The PDK used here is ASAP7 with modified .lib files: the timing, capacitance and power values were changed, while the .lef, .gds and wire RC files are unchanged. All results below are for the modified .lib, and differ from what the original PDK gives.

**src/rtl/pipe_adder.sv**
```systemverilog
// rtl/pipe_adder.sv - stallable pipelined adder/subtractor, one CW-bit chunk resolved per stage
// Optional feature macro: PIPE_ADDER_SUB_EN (builds subtract support on the sub input)
module pipe_adder #(
   parameter int WIDTH  = 32,
   parameter int STAGES = 4
) (
   input  logic             clk,
   input  logic             rst_n,
   input  logic             in_valid,
   output logic             in_ready,
   input  logic [0:WIDTH-1] a,
   input  logic [0:WIDTH-1] b,
   input  logic             cin,
   input  logic             sub,
   output logic             out_valid,
   input  logic             out_ready,
   output logic [0:WIDTH-1] sum,
   output logic             cout,
   output logic             ovf,
   output logic             zero
);

   localparam int CW = WIDTH / STAGES;

   // Pipeline registers; stage k holds result chunks 0..k plus the untouched operand bits.
   logic [STAGES-1:0] v_q;
   logic [STAGES-1:0] c_q;
   logic [STAGES-1:0] z_q;
   logic [STAGES-1:0] o_q;
   logic [WIDTH-1:0]  a_q [STAGES];
   logic [WIDTH-1:0]  b_q [STAGES];
   logic [WIDTH-1:0]  s_q [STAGES];

   // Stage inputs (from the ports for stage 0, from the previous stage otherwise) and next values.
   logic [STAGES-1:0] src_v;
   logic [STAGES-1:0] src_c;
   logic [STAGES-1:0] src_z;
   logic [WIDTH-1:0]  src_a [STAGES];
   logic [WIDTH-1:0]  src_b [STAGES];
   logic [WIDTH-1:0]  src_s [STAGES];
   logic [WIDTH-1:0]  nxt_s [STAGES];
   logic [STAGES-1:0] nxt_c;
   logic [STAGES-1:0] nxt_z;
   logic [STAGES-1:0] nxt_o;
   logic [CW:0]       chunk;

   logic             en;
   logic [WIDTH-1:0] av;
   logic [WIDTH-1:0] bv;
   logic [WIDTH-1:0] beff;
   logic             cin_eff;

   // Ports number bit 0 as the LSB on an ascending range; remap to conventional descending vectors.
   for (genvar i = 0; i < WIDTH; i++) begin : g_bits
      assign av[i]  = a[i];
      assign bv[i]  = b[i];
      assign sum[i] = s_q[STAGES-1][i];
   end

`ifdef PIPE_ADDER_SUB_EN
   // Subtract as a + ~b + 1; the inverted operand travels down the pipe so later chunks see it too.
   assign beff    = sub ? ~bv : bv;
   assign cin_eff = sub ? 1'b1 : cin;
`else
   logic unused_sub;
   assign unused_sub = sub;
   assign beff       = bv;
   assign cin_eff    = cin;
`endif

   // Whole pipe moves together unless a finished result is waiting on the consumer.
   assign en        = !out_valid || out_ready;
   assign in_ready  = en;
   assign out_valid = v_q[STAGES-1];
   assign cout      = c_q[STAGES-1];
   assign ovf       = o_q[STAGES-1];
   assign zero      = z_q[STAGES-1];

   // Route stage sources, then resolve one chunk per stage with the carry handed in from upstream.
   always_comb begin
      src_v = '0;
      src_c = '0;
      src_z = '0;
      nxt_c = '0;
      nxt_z = '0;
      nxt_o = '0;
      chunk = '0;
      src_v[0] = in_valid;
      src_c[0] = cin_eff;
      src_z[0] = 1'b1;
      src_a[0] = av;
      src_b[0] = beff;
      src_s[0] = '0;
      for (int k = 1; k < STAGES; k++) begin
         src_v[k] = v_q[k-1];
         src_c[k] = c_q[k-1];
         src_z[k] = z_q[k-1];
         src_a[k] = a_q[k-1];
         src_b[k] = b_q[k-1];
         src_s[k] = s_q[k-1];
      end
      for (int k = 0; k < STAGES; k++) begin
         chunk = {1'b0, src_a[k][k*CW +: CW]} + {1'b0, src_b[k][k*CW +: CW]}
               + {{CW{1'b0}}, src_c[k]};
         nxt_s[k]              = src_s[k];
         nxt_s[k][k*CW +: CW]  = chunk[CW-1:0];
         nxt_c[k]              = chunk[CW];
         nxt_z[k]              = src_z[k] & (chunk[CW-1:0] == '0);
         // Carry into the chunk's top bit XOR carry out of it; only the last stage's value is used.
         nxt_o[k]              = src_a[k][k*CW+CW-1] ^ src_b[k][k*CW+CW-1]
                               ^ chunk[CW-1] ^ chunk[CW];
      end
   end

   // Shift every stage on advance; asynchronous reset discards everything in flight.
   always_ff @(posedge clk or negedge rst_n) begin
      if (!rst_n) begin
         v_q <= '0;
         c_q <= '0;
         z_q <= '0;
         o_q <= '0;
         for (int k = 0; k < STAGES; k++) begin
            a_q[k] <= '0;
            b_q[k] <= '0;
            s_q[k] <= '0;
         end
      end else if (en) begin
         v_q <= src_v;
         c_q <= nxt_c;
         z_q <= nxt_z;
         o_q <= nxt_o;
         for (int k = 0; k < STAGES; k++) begin
            a_q[k] <= src_a[k];
            b_q[k] <= src_b[k];
            s_q[k] <= nxt_s[k];
         end
      end
   end

endmodule

```
**config.mk**
```make
export PLATFORM = asap7
export DESIGN_NAME = pipe_adder
export DESIGN_NICKNAME = d
export VERILOG_FILES = /design/src/rtl/pipe_adder.sv
export SDC_FILE = /design/constraint.sdc
export NUM_CORES = 1
export LEC_CHECK = 0
export BC_NLDM_LIB_FILES = /design/modified/asap7sc7p5t_AO_RVT_FF_nldm_211120.lib /design/modified/asap7sc7p5t_INVBUF_RVT_FF_nldm_220122.lib /design/modified/asap7sc7p5t_OA_RVT_FF_nldm_211120.lib /design/modified/asap7sc7p5t_SIMPLE_RVT_FF_nldm_211120.lib /design/modified/asap7sc7p5t_SEQ_RVT_FF_nldm_220123.lib
export BUFFER_PORTS_ARGS = -buffer_cell BUFx4_ASAP7_75t_R
export CORE_MARGIN = 1
export CORE_UTILIZATION = 30
export CORNER = BC
export CTS_CLUSTER_SIZE = 24
export DETAILED_ROUTE_END_ITERATION = 6
export HOLD_SLACK_MARGIN = 15.0
export PLACE_DENSITY = 0.52
export SETUP_SLACK_MARGIN = 50.0
export SLEW_MARGIN = 20
export SYNTH_ARGS = -nofsm -noshare
export SYNTH_HDL_FRONTEND = slang
export SYNTH_SLANG_ARGS = --single-unit
```
**constraint.sdc**
```tcl
# times in ps, capacitances in fF
create_clock -name clk -period 540 [get_ports clk]
set_input_delay 81 -clock clk [delete_from_list [all_inputs] [get_ports clk]]
set_output_delay 81 -clock clk [all_outputs]
set_load 0.5 [all_outputs]
```
**asap7_excerpts/config.mk**
```make
# From asap7/config.mk (excerpt)
# The design's config.mk overrides what is set with ?=.
export DONT_USE_CELLS          = *x1p*_ASAP7* *xp*_ASAP7*
export DONT_USE_CELLS          += SDF* ICG*
export IO_PLACER_H             ?= M4
export IO_PLACER_V             ?= M5
export PLACE_DENSITY ?= 0.60
export MIN_ROUTING_LAYER       ?= M2
export MIN_CLK_ROUTING_LAYER   ?= M4
export MAX_ROUTING_LAYER       ?= M7
```
**asap7_excerpts/tech.lef**
```lef
# From asap7/lef/asap7_tech_1x_201209.lef (excerpt)
LAYER M1
  TYPE ROUTING ;
  DIRECTION VERTICAL ;
  PITCH 0.036 ;
  WIDTH 0.018 ;
END M1
LAYER M2
  TYPE ROUTING ;
  DIRECTION HORIZONTAL ;
  WIDTH 0.018 ;
  PITCH 0.045 0.036 ;
END M2
LAYER M3
  TYPE ROUTING ;
  DIRECTION VERTICAL ;
  PITCH 0.036 ;
  WIDTH 0.018 ;
END M3
LAYER M4
  TYPE ROUTING ;
  DIRECTION HORIZONTAL ;
  PITCH 0.048 ;
  WIDTH 0.024 ;
END M4
LAYER M5
  TYPE ROUTING ;
  DIRECTION VERTICAL ;
  PITCH 0.048 ;
  WIDTH 0.024 ;
END M5
LAYER M6
  TYPE ROUTING ;
  DIRECTION HORIZONTAL ;
  PITCH 0.064 ;
  WIDTH 0.032 ;
END M6
LAYER M7
  TYPE ROUTING ;
  DIRECTION VERTICAL ;
  PITCH 0.064 ;
  WIDTH 0.032 ;
  TYPE ROUTING ;
  DIRECTION VERTICAL ;
END M7
# From asap7/lef/asap7sc7p5t_28_R_1x_220121a.lef (excerpt)
SITE asap7sc7p5t
  CLASS CORE ;
  SIZE 0.054 BY 0.270 ;
END asap7sc7p5t
```
**asap7_excerpts/setRC.tcl**
```tcl
# From asap7/setRC.tcl (excerpt)
# kohm/um and fF/um, for estimates until the routed wires are extracted.
set_layer_rc -layer M2 -resistance 4.62311E-02 -capacitance 1.84542E-01
set_layer_rc -layer M3 -resistance 3.63251E-02 -capacitance 1.53955E-01
set_layer_rc -layer M4 -resistance 2.03083E-02 -capacitance 1.89434E-01
set_layer_rc -layer M5 -resistance 1.93005E-02 -capacitance 1.71593E-01
set_layer_rc -layer M6 -resistance 1.18619E-02 -capacitance 1.76146E-01
set_layer_rc -layer M7 -resistance 1.25311E-02 -capacitance 1.47030E-01
set_wire_rc -signal -resistance 3.23151E-02 -capacitance 1.73323E-01
set_wire_rc -clock -resistance 5.13971E-02 -capacitance 1.44549E-01
```
**asap7_excerpts/modified/cells.lib**
```liberty
/* modified .lib (not the original values) */
/* An excerpt, not the whole library; the values are the modified ones that the flow read. It holds,
   for a selection of cell families, the type with the most instances after synthesis of the first
   run. It also covers part of the worst setup path after synthesis of the first run. Some of that
   path's arcs have their delay table, with only the index points near the path's slews and loads.
   Of an arc's conditions, only those that set its delay on the path are kept. The other tables are
   samples, cut to their first index points. Units and nominal conditions, the same in each file,
   are given once. Everything else is left out. */
/* /design/modified/asap7sc7p5t_AO_RVT_FF_nldm_211120.lib (modified) */
library (asap7sc7p5t_AO_RVT_FF_nldm_211120) {
  delay_model : table_lookup;
  capacitive_load_unit (1,ff);
  leakage_power_unit : "1pW";
  time_unit : "1ps";
  voltage_unit : "1V";
  nom_voltage : 0.77;
  lu_table_template (delay_template_7x7_x1) {
    variable_1 : input_net_transition;
    variable_2 : total_output_net_capacitance;
  }
  power_lut_template (power_template_7x7_x1) {
    variable_1 : input_transition_time;
    variable_2 : total_output_net_capacitance;
  }
  cell (AO32x1_ASAP7_75t_R) {
    area : 0.11664;
    pin (Y) {
      direction : output;
      function : "(A1 * A2 * A3) + (B1 * B2)";
      timing () {
        related_pin : "A1";
        timing_sense : positive_unate;
        timing_type : combinational;
        when : "(A2 * A3 * !B1 * !B2)";
        cell_rise (delay_template_7x7_x1) {
          index_1 ("5, 10, 20");
          index_2 ("0.72, 1.44");
          values ( \
            "24.0642, 27.7321", \
            "25.8316, 29.5105", \
            "29.7871, 33.4492" \
          );
        }
      }
    }
    pin (A1) {
      direction : input;
      capacitance : 0.555933;
    }
    pin (A2) {
      direction : input;
      capacitance : 0.469737;
    }
    pin (A3) {
      direction : input;
      capacitance : 0.517448;
    }
    pin (B1) {
      direction : input;
      capacitance : 0.485909;
    }
    pin (B2) {
      direction : input;
      capacitance : 0.443089;
    }
  }
  cell (AOI21x1_ASAP7_75t_R) {
    area : 0.11664;
    leakage_power () {
      value : 39.5884;
    }
    pin (Y) {
      direction : output;
      function : "(!A1 * !B) + (!A2 * !B)";
      internal_power () {
        related_pin : "B";
        when : "(!A1 * !A2)";
        rise_power (power_template_7x7_x1) {
          index_1 ("5, 10");
          index_2 ("0.36, 0.72, 1.44");
          values ( \
            "0.47096, 0.477894, 0.4851", \
            "0.463034, 0.466881, 0.473667" \
          );
        }
      }
    }
    pin (A1) {
      direction : input;
      capacitance : 1.23979;
    }
    pin (A2) {
      direction : input;
      capacitance : 1.08977;
    }
    pin (B) {
      direction : input;
      capacitance : 1.24162;
    }
  }
}
/* /design/modified/asap7sc7p5t_INVBUF_RVT_FF_nldm_220122.lib (modified) */
library (asap7sc7p5t_INVBUF_RVT_FF_nldm_211120) {
  lu_table_template (delay_template_7x7_x1) {
    variable_1 : input_net_transition;
    variable_2 : total_output_net_capacitance;
  }
  cell (BUFx2_ASAP7_75t_R) {
    area : 0.0729;
    leakage_power () {
      value : 57.4059;
    }
    pin (Y) {
      direction : output;
      function : "A";
      timing () {
        related_pin : "A";
        timing_sense : positive_unate;
        timing_type : combinational;
        cell_rise (delay_template_7x7_x1) {
          index_1 ("5, 10, 20");
          index_2 ("1.44, 2.88, 5.76");
          values ( \
            "18.7362, 22.1129, 28.1005", \
            "20.9875, 24.3556, 30.3468", \
            "24.9772, 28.3243, 34.3004" \
          );
        }
      }
    }
    pin (A) {
      direction : input;
      capacitance : 0.744384;
    }
  }
  cell (INVx1_ASAP7_75t_R) {
    area : 0.04374;
    leakage_power () {
      value : 19.2436;
    }
    pin (Y) {
      direction : output;
      function : "!A";
      timing () {
        related_pin : "A";
        timing_sense : negative_unate;
        timing_type : combinational;
        cell_fall (delay_template_7x7_x1) {
          index_1 ("10, 20, 40");
          index_2 ("2.88, 5.76");
          values ( \
            "10.9149, 17.2556", \
            "13.7845, 20.3992", \
            "17.9465, 26.1599" \
          );
        }
      }
    }
    pin (A) {
      direction : input;
      capacitance : 0.656367;
    }
  }
}
/* /design/modified/asap7sc7p5t_OA_RVT_FF_nldm_211120.lib (modified) */
library (asap7sc7p5t_OA_RVT_FF_nldm_211120) {
  lu_table_template (delay_template_7x7_x1) {
    variable_1 : input_net_transition;
    variable_2 : total_output_net_capacitance;
  }
  cell (OA21x2_ASAP7_75t_R) {
    area : 0.10206;
    leakage_power () {
      value : 79.3233;
    }
    pin (Y) {
      direction : output;
      function : "(A1 * B) + (A2 * B)";
      timing () {
        related_pin : "A1";
        timing_sense : positive_unate;
        timing_type : combinational;
        cell_rise (delay_template_7x7_x1) {
          index_1 ("5, 10, 20");
          index_2 ("1.44, 2.88");
          values ( \
            "17.9893, 20.9", \
            "19.6702, 22.5816", \
            "22.893, 25.7744" \
          );
        }
      }
    }
    pin (A1) {
      direction : input;
      capacitance : 0.803864;
    }
    pin (A2) {
      direction : input;
      capacitance : 0.843037;
    }
    pin (B) {
      direction : input;
      capacitance : 0.827217;
    }
  }
}
/* /design/modified/asap7sc7p5t_SIMPLE_RVT_FF_nldm_211120.lib (modified) */
library (asap7sc7p5t_SIMPLE_RVT_FF_nldm_250407) {
  lu_table_template (delay_template_7x7) {
    variable_1 : input_net_transition;
    variable_2 : total_output_net_capacitance;
  }
  power_lut_template (power_template_7x7) {
    variable_1 : input_transition_time;
    variable_2 : total_output_net_capacitance;
  }
  cell (AND2x2_ASAP7_75t_R) {
    area : 0.08748;
    cell_leakage_power : 80.4228;
    leakage_power () {
      value : 80.4228;
    }
    pin (Y) {
      direction : output;
      function : "(A * B)";
      internal_power () {
        related_pin : "B";
        rise_power (power_template_7x7) {
          index_1 ("5, 10");
          index_2 ("1.44, 2.88");
          values ( \
            "0.513952, 0.531115", \
            "0.50618, 0.521182" \
          );
        }
      }
    }
    pin (A) {
      direction : input;
      capacitance : 0.803048;
    }
    pin (B) {
      direction : input;
      capacitance : 0.819356;
    }
  }
  cell (AND4x1_ASAP7_75t_R) {
    area : 0.10206;
    pin (Y) {
      direction : output;
      function : "(A * B * C * D)";
      timing () {
        related_pin : "A";
        timing_sense : positive_unate;
        timing_type : combinational;
        cell_rise (delay_template_7x7) {
          index_1 ("40, 80");
          index_2 ("0.72, 1.44");
          values ( \
            "30.818, 34.2111", \
            "37.2573, 40.5973" \
          );
        }
      }
    }
    pin (A) {
      direction : input;
      capacitance : 0.933778;
    }
    pin (B) {
      direction : input;
      capacitance : 0.87168;
    }
    pin (C) {
      direction : input;
      capacitance : 0.869198;
    }
    pin (D) {
      direction : input;
      capacitance : 0.89468;
    }
  }
  cell (FAx1_ASAP7_75t_R) {
    area : 0.20412;
    pin (CON) {
      direction : output;
      function : "(!A * !B) + (!A * !CI) + (!B * !CI)";
      timing () {
        related_pin : "B";
        timing_sense : negative_unate;
        timing_type : combinational;
        when : "(!A * CI)";
        cell_rise (delay_template_7x7) {
          index_1 ("5, 10");
          index_2 ("0.72, 1.44");
          values ( \
            "24.1112, 30.2973", \
            "26.2668, 32.5338" \
          );
        }
      }
    }
    pin (SN) {
      direction : output;
      function : "(A * B * !CI) + (A * !B * CI) + (!A * B * CI) + (!A * !B * !CI)";
      timing () {
        related_pin : "CI";
        timing_sense : non_unate;
        timing_type : combinational;
        cell_rise (delay_template_7x7) {
          index_1 ("10, 20");
          index_2 ("1.44, 2.88, 5.76");
          values ( \
            "57.2666, 85.4279, 141.382", \
            "61.8126, 90.2138, 146.26" \
          );
        }
      }
    }
    pin (A) {
      direction : input;
      capacitance : 2.53367;
    }
    pin (B) {
      direction : input;
      capacitance : 2.78006;
    }
    pin (CI) {
      direction : input;
      capacitance : 2.0476;
    }
  }
  cell (MAJx2_ASAP7_75t_R) {
    area : 0.13122;
    cell_leakage_power : 80.7536;
    leakage_power () {
      value : 80.7536;
    }
    pin (Y) {
      direction : output;
      function : "(A * B) + (A * C) + (B * C)";
      timing () {
        related_pin : "C";
        timing_sense : positive_unate;
        timing_type : combinational;
        when : "(!A * B)";
        cell_fall (delay_template_7x7) {
          index_1 ("10, 20, 40");
          index_2 ("1.44, 2.88");
          values ( \
            "33.5406, 37.6346", \
            "37.4729, 41.5581", \
            "43.8163, 48.0104" \
          );
        }
      }
    }
    pin (A) {
      direction : input;
      capacitance : 0.81851;
    }
    pin (B) {
      direction : input;
      capacitance : 1.55087;
    }
    pin (C) {
      direction : input;
      capacitance : 1.33555;
    }
  }
  cell (NAND2x1_ASAP7_75t_R) {
    area : 0.08748;
    cell_leakage_power : 65.7205;
    leakage_power () {
      value : 65.7205;
    }
    pin (Y) {
      direction : output;
      function : "(!A) + (!B)";
      timing () {
        related_pin : "A";
        timing_sense : negative_unate;
        timing_type : combinational;
        cell_rise (delay_template_7x7) {
          index_1 ("5, 10, 20");
          index_2 ("0.72, 1.44");
          values ( \
            "11.6324, 14.6358", \
            "14.091, 17.1123", \
            "18.4414, 22.0363" \
          );
        }
      }
    }
    pin (A) {
      direction : input;
      capacitance : 1.43504;
    }
    pin (B) {
      direction : input;
      capacitance : 1.43713;
    }
  }
  cell (NOR2x1_ASAP7_75t_R) {
    area : 0.08748;
    cell_leakage_power : 35.7809;
    leakage_power () {
      value : 35.7809;
    }
    pin (Y) {
      direction : output;
      function : "(!A * !B)";
      timing () {
        related_pin : "A";
        timing_sense : negative_unate;
        timing_type : combinational;
        cell_rise (delay_template_7x7) {
          index_1 ("5, 10, 20");
          index_2 ("0.72, 1.44");
          values ( \
            "8.78647, 11.2328", \
            "10.3647, 12.8891", \
            "12.398, 15.4077" \
          );
        }
      }
    }
    pin (A) {
      direction : input;
      capacitance : 1.18749;
    }
    pin (B) {
      direction : input;
      capacitance : 1.20357;
    }
  }
  cell (OR2x2_ASAP7_75t_R) {
    area : 0.08748;
    cell_leakage_power : 86.5072;
    leakage_power () {
      value : 86.5072;
    }
    pin (Y) {
      direction : output;
      function : "(A) + (B)";
      timing () {
        related_pin : "A";
        timing_sense : positive_unate;
        timing_type : combinational;
        cell_rise (delay_template_7x7) {
          index_1 ("5, 10");
          index_2 ("1.44, 2.88, 5.76");
          values ( \
            "22.9968, 26.7888, 33.4737", \
            "25.5095, 29.2917, 35.989" \
          );
        }
      }
    }
    pin (A) {
      direction : input;
      capacitance : 0.620049;
    }
    pin (B) {
      direction : input;
      capacitance : 0.617805;
    }
  }
  cell (TIEHIx1_ASAP7_75t_R) {
    area : 0.04374;
    cell_leakage_power : 0.380532;
    leakage_power () {
      value : 0.380532;
    }
    pin (H) {
      direction : output;
      function : "1";
    }
  }
  cell (XNOR2x2_ASAP7_75t_R) {
    area : 0.16038;
    cell_leakage_power : 77.1825;
    leakage_power () {
      value : 77.1825;
    }
    pin (Y) {
      direction : output;
      function : "(A * B) + (!A * !B)";
      timing () {
        related_pin : "A";
        timing_sense : non_unate;
        timing_type : combinational;
        cell_rise (delay_template_7x7) {
          index_1 ("5, 10");
          index_2 ("1.44, 2.88, 5.76");
          values ( \
            "24.8824, 27.6032, 32.4882", \
            "26.2688, 28.9962, 33.8762" \
          );
        }
      }
    }
    pin (A) {
      direction : input;
      capacitance : 1.46102;
    }
    pin (B) {
      direction : input;
      capacitance : 1.36936;
    }
  }
}
/* /design/modified/asap7sc7p5t_SEQ_RVT_FF_nldm_220123.lib (modified) */
library (asap7sc7p5t_SEQ_RVT_FF_nldm_220123) {
  lu_table_template (delay_template_7x7) {
    variable_1 : input_net_transition;
    variable_2 : total_output_net_capacitance;
  }
  power_lut_template (passive_power_template_7x1) {
    variable_1 : input_transition_time;
  }
  cell (DFFASRHQNx1_ASAP7_75t_R) {
    area : 0.37908;
    leakage_power () {
      value : 163.977;
    }
    pin (QN) {
      direction : output;
      function : "IQN";
      timing () {
        related_pin : "CLK";
        timing_sense : non_unate;
        timing_type : rising_edge;
        cell_rise (delay_template_7x7) {
          index_1 ("5, 10, 20");
          index_2 ("0.72, 1.44");
          values ( \
            "59.4797, 65.166", \
            "61.919, 67.6216", \
            "66.2785, 71.9818" \
          );
        }
      }
    }
    pin (CLK) {
      direction : input;
      capacitance : 0.568562;
      internal_power () {
        when : "(!D * !RESETN * !SETN * !QN)";
        rise_power (passive_power_template_7x1) {
          index_1 ("5, 10");
          values ( \
            "0.471645, 0.464821" \
          );
        }
      }
    }
    pin (D) {
      direction : input;
      capacitance : 0.704475;
    }
    pin (RESETN) {
      direction : input;
      capacitance : 0.907287;
    }
    pin (SETN) {
      direction : input;
      capacitance : 1.31584;
    }
    ff (IQN,IQNN) {
      clear : "!SETN";
      clocked_on : "CLK";
      next_state : "!D";
      preset : "!RESETN";
    }
  }
}
```
The following results are with the modified .lib, not the original.
Word level (Yosys, flattened, before mapping)
Index checks and enable logic that the tools add are counted.
{"block": "totals", "ff_bits": 288, "latchBits": 0, "mem_bits_rw": 0, "romBits": 0, "input_bits": 70, "output_inout_bits": 37, "word_cells": 43, "mem_count": 0}
{"block": "classes", "n_addsub": 8, "mul": 0, "div_mod_pow": 0, "n_lt_le_gt_ge": 0, "eq_ne": 0, "n_shift": 0, "n_mux": 0, "bitwise_logic": 15, "n_reduce_logical": 6}
{"cell": "$add 8x8->9", "n": 4}
{"cell": "$add 9x1->9", "n": 4}
{"cell": "$logic_not 8->1", "n": 4}
{"cell": "$xor 1x1->1", "n": 12}
{"cell": "$and 1x1->1", "n": 3}
{"cell": "$logic_not 1->1", "n": 1}
{"cell": "$logic_or 1x1->1", "n": 1}

Longest topological paths before layout
Gate-level depths: netlist of the first run.
{"block": "logic_depth", "word_depth": 4, "mapped_depth": 10, "ltp_nobuf": 10}

Worst setup path before layout of the first run
No wires, ideal clock.
{"block": "synth_timing", "kind": "input to register", "from": "input b[0] (netlist bit)", "to": "register z_q[0]", "setup_ps": 24.9, "t_arrival_ps": 425.1, "required_ps": 515.1, "path_slack_ps": 90.0, "path_stages": 10, "path_buffers": 0, "cell_sequence": "FAx1 INVx1 MAJx2 AO221x1 AND3x1 MAJx2 MAJx2 FAx1 AND4x1 AO32x1"}
{"block": "synth_between", "elab_chain_len": 3}
{"element": "start, declared", "line_no": "12", "source": "input logic [0:WIDTH-1] b,"}
{"element": "$add 8x8->9", "line_no": "103", "source": "chunk = {1'b0, src_a[k][k*CW +: CW]} + {1'b0, src_b[k][k*CW +: CW]}"}
{"element": "$add 9x1->9", "line_no": "104", "source": "+ {{CW{1'b0}}, src_c[k]};"}
{"element": "$logic_not 8->1", "line_no": "108", "source": "nxt_z[k] = src_z[k] & (chunk[CW-1:0] == '0);"}
{"element": "end signal, assigned", "line_no": "130", "source": "z_q <= nxt_z;"}
{"element": "end, declared", "line_no": "28", "source": "logic [STAGES-1:0] z_q;"}
Every way passes these cells.
A chain may end at the register's enable or synchronous reset.

Worst setup path after layout of the first run
{"block": "layout_timing", "from": "register v_q[3]", "to": "output in_ready"}
{"block": "layout_between", "elab_chain_len": 2}
{"element": "start, declared", "line_no": "26", "source": "logic [STAGES-1:0] v_q;"}
{"element": "start signal, assigned", "line_no": "128", "source": "v_q <= src_v;"}
{"element": "$logic_not 1->1", "line_no": "72", "source": "assign en = !out_valid || out_ready;"}
{"element": "$logic_or 1x1->1", "line_no": "72"}
{"element": "end, declared", "line_no": "10", "source": "output logic in_ready,"}
Every way passes these cells.

Cells and area after synthesis of the first run, for the excerpt's cell types
{"cell": "DFFASRHQNx1", "n": 189, "area_um2": 71.646}
{"cell": "AND2x2", "n": 98, "area_um2": 8.573}
{"cell": "AOI21x1", "n": 88, "area_um2": 10.264}
{"cell": "INVx1", "n": 65, "area_um2": 2.843}
{"cell": "NOR2x1", "n": 48, "area_um2": 4.199}
{"cell": "NAND2x1", "n": 47, "area_um2": 4.112}
{"cell": "OA21x2", "n": 43, "area_um2": 4.389}
{"cell": "BUFx2", "n": 43, "area_um2": 3.135}
{"cell": "XNOR2x2", "n": 39, "area_um2": 6.255}
{"cell": "MAJx2", "n": 22, "area_um2": 2.887}
{"cell": "FAx1", "n": 9, "area_um2": 1.837}
{"cell": "OR2x2", "n": 9, "area_um2": 0.787}
{"cell": "AND4x1", "n": 6, "area_um2": 0.612}
{"cell": "AO32x1", "n": 4, "area_um2": 0.467}
{"cell": "TIEHIx1", "n": 1, "area_um2": 0.044}
{"cell": "types not in the excerpt (21)", "n": 138, "area_um2": 15.324}
{"cell": "all cells", "n": 849, "area_um2": 137.373}

Worst setup path after synthesis of the first run, arc by arc
No wires, ideal clock.
{"block": "synth_path_start", "kind": "input to register", "port_arrival_ps": 81.0}
{"cell": "FAx1", "pins": "B->CON", "edges": "fall->rise", "input_slew_ps": 0.0, "fanout": 1, "load_cap_fF": 0.66, "cell_delay_ps": 21.4, "t_out_ps": 102.4}
{"cell": "INVx1", "pins": "A->Y", "edges": "rise->fall", "input_slew_ps": 38.6, "fanout": 2, "load_cap_fF": 3.38, "cell_delay_ps": 19.1, "t_out_ps": 121.5}
{"cell": "MAJx2", "pins": "C->Y", "edges": "fall->fall", "input_slew_ps": 23.9, "fanout": 2, "load_cap_fF": 1.12, "cell_delay_ps": 37.8, "t_out_ps": 159.3}
{"cell": "AO221x1", "pins": "A2->Y", "edges": "fall->fall", "input_slew_ps": 12.9, "fanout": 1, "load_cap_fF": 0.85, "cell_delay_ps": 33.6, "t_out_ps": 192.9}
{"cell": "AND3x1", "pins": "B->Y", "edges": "fall->fall", "input_slew_ps": 13.7, "fanout": 2, "load_cap_fF": 2.80, "cell_delay_ps": 21.8, "t_out_ps": 214.6}
{"cell": "MAJx2", "pins": "C->Y", "edges": "fall->fall", "input_slew_ps": 18.4, "fanout": 1, "load_cap_fF": 1.34, "cell_delay_ps": 36.6, "t_out_ps": 251.2}
{"cell": "MAJx2", "pins": "C->Y", "edges": "fall->fall", "input_slew_ps": 13.7, "fanout": 1, "load_cap_fF": 2.05, "cell_delay_ps": 36.7, "t_out_ps": 287.9}
{"cell": "FAx1", "pins": "CI->SN", "edges": "fall->rise", "input_slew_ps": 16.6, "fanout": 2, "load_cap_fF": 2.16, "cell_delay_ps": 74.3, "t_out_ps": 362.2}
{"cell": "AND4x1", "pins": "A->Y", "edges": "rise->rise", "input_slew_ps": 78.8, "fanout": 1, "load_cap_fF": 0.55, "cell_delay_ps": 36.3, "t_out_ps": 398.5}
{"cell": "AO32x1", "pins": "A1->Y", "edges": "rise->rise", "input_slew_ps": 12.2, "fanout": 1, "load_cap_fF": 0.70, "cell_delay_ps": 26.6, "t_out_ps": 425.1}
{"block": "synth_path_end", "t_arrival_ps": 425.1, "required_ps": 515.1, "path_slack_ps": 90.0}

The following results are with the modified .lib, not the original.
==> results of run 1 <==
-- layout make-up --
class	instances	area, um2
fill	2166	277
sequential	189	71.6
multi-input combinational	542	58.7
timing repair buffer	175	16.6
tie	189	8.27
clock buffer	21	6.50
tap	156	4.55
clock inverter	11	2.99
inverter	65	2.89
-- synthesized netlist by cell type (all sizes together) --
master	number
AND2	99
AND3	7
AND4	7
AND5	2
AO21	58
AO221	3
AO222	1
AO32	4
AOI21	88
AOI22	1
BUF	52
DFFASRHQN	189
FA	9
INV	65
MAJ	22
NAND2	47
NOR2	48
OA21	43
OA211	7
OA22	5
OA221	5
OAI21	12
OAI22	1
OR2	12
OR3	8
OR4	8
TIEHI	1
XNOR2	40
XOR2	5
-- sequential cells by signal (all words and copies together) (netlist names) --
register	flops
a_q	48
b_q	48
c_q	4
nxt_s	48
o_q	1
sum	32
v_q	4
z_q	4
-- cells by family (layout without fill, tap and decap cells) --
logic type	after synthesis	after routing	share of synthesized area [%]
other	1	189	0.0318
adder cells (fa/ha/maj)	31	31	3.44
AND/OR/NAND/NOR	238	238	15.6
AO/OA/AOI/OAI	228	228	18.4
flip-flops	189	189	52.2
buffers and inverters	117	272	5.16
XOR/XNOR	45	45	5.26
-- metal layers --
layer,share of wire (%),vias up
M7,0,-
M5,3.9,0
M4,4.3,84
M2,48,4725
M3,44,226
M1,-,3234
M6,0,0
-- repair_timing --
item	4_1_cts	5_1_grt
setup buffers	0	2
endpoints found under the hold margin	108	0
hold buffers	57	0
endpoints found under the setup margin	0	1
-- stage by stage --
step	util (%)	total power, mW	area (um2)
after global placement	35.2	2.87	158
after floorplan	-	2.64	146
after detailed placement	35.2	2.88	158
final	38.3	3.69	172
after global routing	38.3	3.80	172
after CTS	38.3	3.71	172
-- how the worst max path moves through the flow --
stage	to	slack, ps	depth (start not counted)
2_1_floorplan	z_q[0]	90	10
3_3_place_gp	z_q[0]	41	11
3_5_place_dp	z_q[0]	38	11
4_1_cts	in_ready	51	3
5_1_grt	in_ready	66	3
6_report	in_ready	85	3
-- worst max-delay path, stage by stage, from the launching register on --
cell	delay (ps)
DFFASRHQNx1	96
NOR2x2	52
INVx4	57
BUFx4	52
-- power by group through the flow --
stage	clock network (mW)	registers, mW	logic, mW
finish	0.827	1.43	1.43
global route	0.855	1.45	1.50
CTS	0.838	1.43	1.44
detailed placement	0	1.46	1.42
global placement	0	1.46	1.41
floorplan	0	1.39	1.25
==> results.json, run 1 <==
{
  "wl_m2_mm": 1.16,
  "clk_pin_slew_ps": 20,
  "finalCritPeriodShare_pct": 84.3,
  "numCtsBuffers": 17,
  "grt_pass1_wl_mm": 4.05,
  "maxCapViolCount": 0,
  "synth_top_area_share_pct": 52.2,
  "rsz0062_at_grt": "false",
  "insertedDiodeCount": 0,
  "use_m2_pct": 14.4,
  "grt.busiest_layer": "M2",
  "layoutNonFillerInstCount": 1348,
  "wl_m4_um": 106,
  "fin_nets": 1258,
  "synth_seq_area_share_pct": 52.2,
  "p_int_mw": 2.55,
  "cts_tree": "built",
  "yosys.area.top_type": "DFFASRHQNx1",
  "worst_setup_path_end_kind": "output port",
  "setup_viol": 0,
  "grt.total_usage_pct": 5.64,
  "switching_share_pct": 30.9,
  "worstPathRequired_ps": 459,
  "fin_setup_tns_ps": 0,
  "critPathLaunchType": "flop",
  "io_pins": 107,
  "avgSynthCellArea_um2": 0.162,
  "power_density_nw_per_um2": 21400,
  "grt_max_degree": 70,
  "yosys_warnings": 1,
  "grtUsagem3_pct": 9.99,
  "dieArea_um2": 547,
  "power_switching_mw": 1.14,
  "rrSetupSlack_ps": 125,
  "period_needed_ps": 455,
  "fin_worst_skew_ps": 9.35,
  "drive_above_1_share_pct": 37.6,
  "rows": 78,
  "die_x_um": 23.4,
  "cp_max_fo": 44,
  "dp_slack_ps": 38.5,
  "clk_latency_ps": 103,
  "min_path_type": "in -> async",
  "worst_pin_slew_ps": 227,
  "gp_congestion": 0.530,
  "reg2reg_from": "a_q[104]",
  "rr_worst_depth": 10,
  "mostFrequentLayoutCells": "189 x DFFASRHQNx1, 189 x TIEHIx1, 104 x BUFx4",
  "pwr-share-clk_pct": 22.4,
  "p_leak_nw": 63.0,
  "vias": 8269,
  "grtUsagem4_pct": 1.58,
  "slew_headroom_pct": 29.1,
  "drt-initial-drc-count": 198,
  "routedWlPerCell_um": 1.82,
  "clockRootBuffer": "BUFx8",
  "drtPass1Iterations": 3,
  "slew_violations": 0,
  "area_delta_synth_final_pct": 25.2,
  "grt_pass1_vias": 7915,
  "hold_ws_ps": 10.1,
  "dp.cells": 1257,
  "timing.fmax_mhz": 2200,
  "start_util_pct": 30.6,
  "dp_hpwl_mm": 1.71,
  "synth_area_leaders": "DFFASRHQNx1 52%, AOI21x1 7.5%, AND2x2 6.2%",
  "synth.distinct_cells": 36,
  "core_area_um2": 449,
  "via_per_inst": 6.13,
  "combPwrFrac_pct": 38.8,
  "irDropWorstVdd_v": 0.00612,
  "crit_start": "v_q[3]",
  "synth_seq_cells": 189,
  "r2r_end": "c_q[1]",
  "synthCells": 849,
  "die_y_um": 23.4,
  "worst_slack_ps": 84.7,
  "drc": 0,
  "grt_overflow": 0,
  "drt-total-wl_mm": 2.45,
  "clock-sinks": 189,
  "wl_m3_mm": 1.08,
  "cts_max_path_buffers": 2,
  "finalHoldViolations": 0,
  "critical_path_class": "reg -> out",
  "port_buffers": 105,
  "ant_nets": 0,
  "pwr-share-seq_pct": 38.8,
  "htreeDepth": 4,
  "cp.arrival_ps": 374,
  "status": "finished clean",
  "syn-cell-area_um2": 137
}
(Power assumes the default switching activity.)
==> inputs of run 2 (changes only) <==
clock period = 452 ps   (was 540 ps; I/O delays follow)
The following results are with the modified .lib, not the original.
==> run 2 against run 1 <==
Effect of this change: non-clock buffer count rose by 61; clock skew fell by 0.80 ps; utilization rose by 1.1 points; design area rose by 2.8%; critical endpoint is now c_q[2]; largest cell class unchanged; largest power group is now combinational logic.
==> results.json, run 2 (synthesized netlist as in run 1, its figures left out) <==
{
  "drt-total-wl_mm": 2.47,
  "irDropWorstVdd_v": 0.00614,
  "period_needed_ps": 408,
  "power_switching_mw": 1.37,
  "critical_path_class": "reg -> reg",
  "timing.fmax_mhz": 2450,
  "dp_slack_ps": -5.24,
  "reg2reg_from": "c_q[1]",
  "cp_max_fo": 2,
  "slew_headroom_pct": 39.1,
  "grt_max_degree": 60,
  "grtUsagem3_pct": 10.1,
  "wl_m3_mm": 1.10,
  "fin_worst_skew_ps": 8.56,
  "wl_m2_mm": 1.15,
  "rows": 78,
  "multi_input_area_um2": 58.7,
  "fillers": 2215,
  "insertedDiodeCount": 0,
  "vias": 8456,
  "worst_setup_path_end_kind": "flop",
  "via_per_inst": 6.00,
  "finalHoldViolations": 0,
  "pwr-share-clk_pct": 23.0,
  "wl_m4_um": 113,
  "clk_latency_ps": 103,
  "start_util_pct": 30.6,
  "clockRootBuffer": "BUFx8",
  "worst_slack_ps": 44.0,
  "rrSetupSlack_ps": 44,
  "die_x_um": 23.4,
  "critPathLaunchType": "flop",
  "dieArea_um2": 547,
  "rr_worst_depth": 10,
  "slew_violations": 0,
  "grt_pass1_vias": 8083,
  "clk_pin_slew_ps": 20,
  "seq_area_um2": 71.6,
  "hold_ws_ps": 11.5,
  "htreeDepth": 4,
  "use_m2_pct": 14.6,
  "drt-initial-drc-count": 176,
  "mostFrequentLayoutCells": "189 x DFFASRHQNx1, 189 x TIEHIx1, 104 x BUFx4",
  "grt_pass1_wl_mm": 4.10,
  "routedWlPerCell_um": 1.75,
  "numCtsBuffers": 17,
  "cts_max_path_buffers": 2,
  "min_path_type": "in -> async",
  "ant_nets": 0,
  "fin_nets": 1319,
  "pwr-share-seq_pct": 37.7,
  "drtPass1Iterations": 4,
  "port_buffers": 105,
  "grt.busiest_layer": "M2",
  "drc": 0,
  "maxCapViolCount": 0,
  "grt_overflow": 0,
  "p_int_mw": 3.16,
  "switching_share_pct": 30.3,
  "grtUsagem4_pct": 1.52,
  "cts_tree": "built",
  "drive_above_1_share_pct": 40.8,
  "status": "finished clean",
  "p_leak_nw": 65.5,
  "core_area_um2": 449,
  "area_delta_synth_final_pct": 28.7,
  "die_y_um": 23.4,
  "grt.total_usage_pct": 5.71,
  "gp_congestion": 0.537,
  "finalCritPeriodShare_pct": 90.3,
  "cp.arrival_ps": 482,
  "dp_hpwl_mm": 1.72,
  "fin_setup_tns_ps": 0,
  "power_density_nw_per_um2": 25600,
  "rsz0062_at_grt": "true",
  "worst_pin_slew_ps": 195,
  "worstPathRequired_ps": 526,
  "r2r_end": "c_q[2]",
  "totalPowerFinal_mw": 4.53,
  "io_pins": 107,
  "crit_start": "c_q[1]",
  "setup_viol": 0,
  "clock-sinks": 189,
  "combPwrFrac_pct": 39.3
}
run 2: per-stage QoR:
step / instance area (um2) / util, % / instances
CTS: 176 / 39.2 / 1402
global placement: 159 / 35.4 / 1264
global route: 177 / 39.4 / 1409
floorplan: 146 / - / 1037
detailed placement: 159 / 35.4 / 1264
finish: 177 / 39.4 / 1409
run 2: area by class of cell:
class                      instances  share of cell area, %
clock buffer                      21                   3.99
clock inverter                    11                   1.38
inverter                          65                   1.66
multi-input combinational        542                   33.2
sequential                       189                   40.5
tap                              156                   2.57
tie                              189                   4.67
timing repair buffer             236                   12.0
run 2: how the worst max path moves through the flow:
| stage | end | slack [ps] | depth (start not counted) |
|---|---|---|---|
| floorplan | z_q[0] | 25 | 10 |
| global placement | z_q[0] | -4 | 11 |
| detailed placement | z_q[0] | -5 | 11 |
| CTS | c_q[1] | 38 | 10 |
| global route | c_q[2] | 32 | 10 |
| finish | c_q[2] | 44 | 10 |
run 2: critical path: stages (launching register included):
cell         delay [ps]
DFFASRHQNx1          72
INVx1                16
FAx1                 32
INVx1                20
FAx1                 37
MAJx2                57
OA221x2              29
OR2x6                33
MAJx2                35
MAJx2                35
AOI21x1              14
run 2: power by group through the flow:
| stage | sequential [mW] | clock, mW | combinational [mW] |
|---|---|---|---|
| after detailed placement | 1.74 | 0 | 1.71 |
| after global routing | 1.73 | 1.08 | 1.87 |
| final | 1.71 | 1.04 | 1.78 |
| after floorplan | 1.67 | 0 | 1.49 |
| after global placement | 1.74 | 0 | 1.70 |
| after CTS | 1.71 | 1.06 | 1.76 |
run 2: repair_timing:
action / CTS / global route
hold buffers: 102 / 0
setup endpoints to repair: 3 / 5
setup buffers: 4 / 7
hold endpoints to repair: 104 / 0
pin swaps: 7 / 15
run 2: per-layer routing:
metal | up-vias | part of all wire, %
M4 | 87 | 4.6
M7 | - | 0
M1 | 3356 | -
M5 | 0 | 3.9
M6 | 0 | 0
M3 | 250 | 45
M2 | 4763 | 47
==> inputs of run 3 (changes only) <==
GPL_TIMING_DRIVEN = 0   (was unset)
The following results are with the modified .lib, not the original.
==> run 3 against run 2 <==
Effect of this change: sequential power down 3%; largest power group unchanged; first-iteration DRC count grew 14%; design area up 2.1%; sequential cell count unchanged; sequential share of layout area decreased by 0.83 points; critical endpoint is now o_q[3]; wire length up 17%; cell count rose by 3.0%; utilization is 0.82 points higher; clock power barely moved; via count rose by 5.7%.
==> results.json, run 3 (synthesized netlist as in run 1, its figures left out) <==
{
  "status": "finished clean",
  "routedWlPerCell_um": 1.99,
  "fin_nets": 1361,
  "worst_setup_path_end_kind": "flop",
  "grt_pass1_vias": 8552,
  "worst_pin_slew_ps": 185,
  "path_cells": "INVx1 > FAx1 > INVx1 > FAx1 > OAI21x1 > AO221x1 > OA211x2 > OR2x2 > XNOR2x2 > AO21x1",
  "gp_congestion": 0.549,
  "grt.total_usage_pct": 6.54,
  "clk_latency_ps": 102,
  "slew_headroom_pct": 42.2,
  "wl_m3_mm": 1.41,
  "finalHoldViolations": 0,
  "drt-initial-drc-count": 200,
  "insertedDiodeCount": 0,
  "hold_ws_ps": 17.8,
  "timing.fmax_mhz": 2500,
  "port_buffers": 105,
  "die_x_um": 23.4,
  "wl_m4_um": 128,
  "top_layer": "M5",
  "maxCapViolCount": 0,
  "io_pins": 107,
  "clk_pin_slew_ps": 19,
  "utilization_pct": 40.2,
  "grt_overflow": 0,
  "drc": 0,
  "clock-sinks": 189,
  "critical_path_class": "reg -> reg",
  "die_y_um": 23.4,
  "p_int_mw": 3.22,
  "drtPass1Iterations": 4,
  "crit_path_top_delay_cell": "DFFASRHQNx1",
  "setup_viol": 0,
  "cp_max_fo": 2,
  "cp.depth": 10,
  "slew_violations": 0,
  "max_stage_delay_ps": 74,
  "cts_max_path_buffers": 2,
  "cts_tree": "built",
  "power_switching_mw": 1.41,
  "area_delta_synth_final_pct": 31.4,
  "critPathLaunchType": "flop",
  "wl_m2_mm": 1.25,
  "pwr-share-clk_pct": 22.0,
  "irDropWorstVdd_v": 0.00775,
  "htreeDepth": 4,
  "numCtsBuffers": 17,
  "combPwrFrac_pct": 42.0,
  "drive_above_1_share_pct": 42.5,
  "grt_pass1_wl_mm": 4.58,
  "via_per_inst": 6.16,
  "ant_nets": 0,
  "multi_input_area_um2": 58.6,
  "min_path_type": "in -> async",
  "mostFrequentLayoutCells": "189 x DFFASRHQNx1, 189 x TIEHIx1, 142 x BUFx2",
  "rsz0062_at_grt": "true",
  "fillers": 2306,
  "cp.arrival_ps": 476,
  "finalCritPeriodShare_pct": 88.4,
  "clockRootBuffer": "BUFx8",
  "seq_area_um2": 71.6,
  "dieArea_um2": 547,
  "worstPathRequired_ps": 529,
  "pwr-share-seq_pct": 35.9,
  "start_util_pct": 30.6,
  "switching_share_pct": 30.4,
  "p_leak_nw": 67.2,
  "rr_worst_depth": 10,
  "drt-total-wl_mm": 2.88,
  "period_needed_ps": 400,
  "fin_worst_skew_ps": 8.37,
  "dp_hpwl_mm": 2.17,
  "power_density_nw_per_um2": 25700,
  "vias": 8941,
  "core_area_um2": 449,
  "cp_top_family": "compound AO/OA/AOI/OAI gates",
  "grt_max_degree": 71,
  "crit_buf_inv": 2,
  "rows": 78
}
run 3: cell count changes in the layout (fill, tap and decap cells not counted), sizes merged:
cell	delta
BUF	+44
INV	-2
run 3: layout make-up:
type	count	area share, %
inverter	65	1.60
sequential	189	39.7
clock buffer	23	3.93
tie	189	4.58
tap	156	2.52
clock inverter	9	1.20
timing repair buffer	226	11.5
multi-input combinational	542	32.5
buffer	52	2.56
run 3: routing by layer:
| metal | global-route usage (%) | vias to the layer above |
|---|---|---|
| M6 | 0 | 0 |
| M2 | 15.4 | 5106 |
| M5 | 2.03 | 0 |
| M1 | - | 3441 |
| M7 | 0 | - |
| M4 | 1.53 | 84 |
| M3 | 13.1 | 310 |
run 3: through the flow:
| step | setup WS, ps | cells | area (um2) | TNS, ps | total power, mW |
|---|---|---|---|---|---|
| global placement | -28.9 | 1298 | 161 | -31.4 | 3.52 |
| CTS | 43.1 | 1445 | 180 | 0 | 4.62 |
| detailed placement | -28.3 | 1300 | 162 | -32.4 | 3.53 |
| floorplan | 25.5 | 1037 | 146 | 0 | 3.16 |
| global route | 41.1 | 1451 | 181 | 0 | 4.77 |
| finish | 52.4 | 1451 | 181 | 0 | 4.63 |
run 3: timing repair:
| action | 4_1_cts | 5_1_grt |
|---|---|---|
| hold endpoints to repair | 110 | 0 |
| hold buffers | 102 | 0 |
| setup buffers | 11 | 6 |
| gates cloned | 0 | 0 |
| endpoints found under the setup margin | 4 | 6 |
| pin swaps | 12 | 9 |
run 3: final timing paths:
path                       slack, ps   endpoint  startpoint
max                               52     o_q[3]      c_q[2]
min                               18   b_q[106]       rst_n
max reg2reg                       52     o_q[3]      c_q[2]
min reg2reg                       57  nxt_s[15]   nxt_s[47]
max in group asynchronous        301    sum[22]       rst_n
min in group clk                  19  nxt_s[71]        a[7]
run 3: worst reg2reg max path, stage delays in order (launching register included):
cell and delay (ps):
DFFASRHQNx1 74, INVx1 14, FAx1 38, INVx1 17, FAx1 49, OAI21x1 24
AO221x1 44, OA211x2 35, OR2x2 33, XNOR2x2 27, AO21x1 20
run 3: power by group through the flow:
stage	Combinational (mW)	Sequential (mW)	Clock (mW)
after floorplan	1.49	1.67	0
after global placement	1.82	1.70	0
after detailed placement	1.83	1.70	0
after CTS	1.92	1.67	1.03
after global routing	2.03	1.68	1.05
final	1.95	1.66	1.02
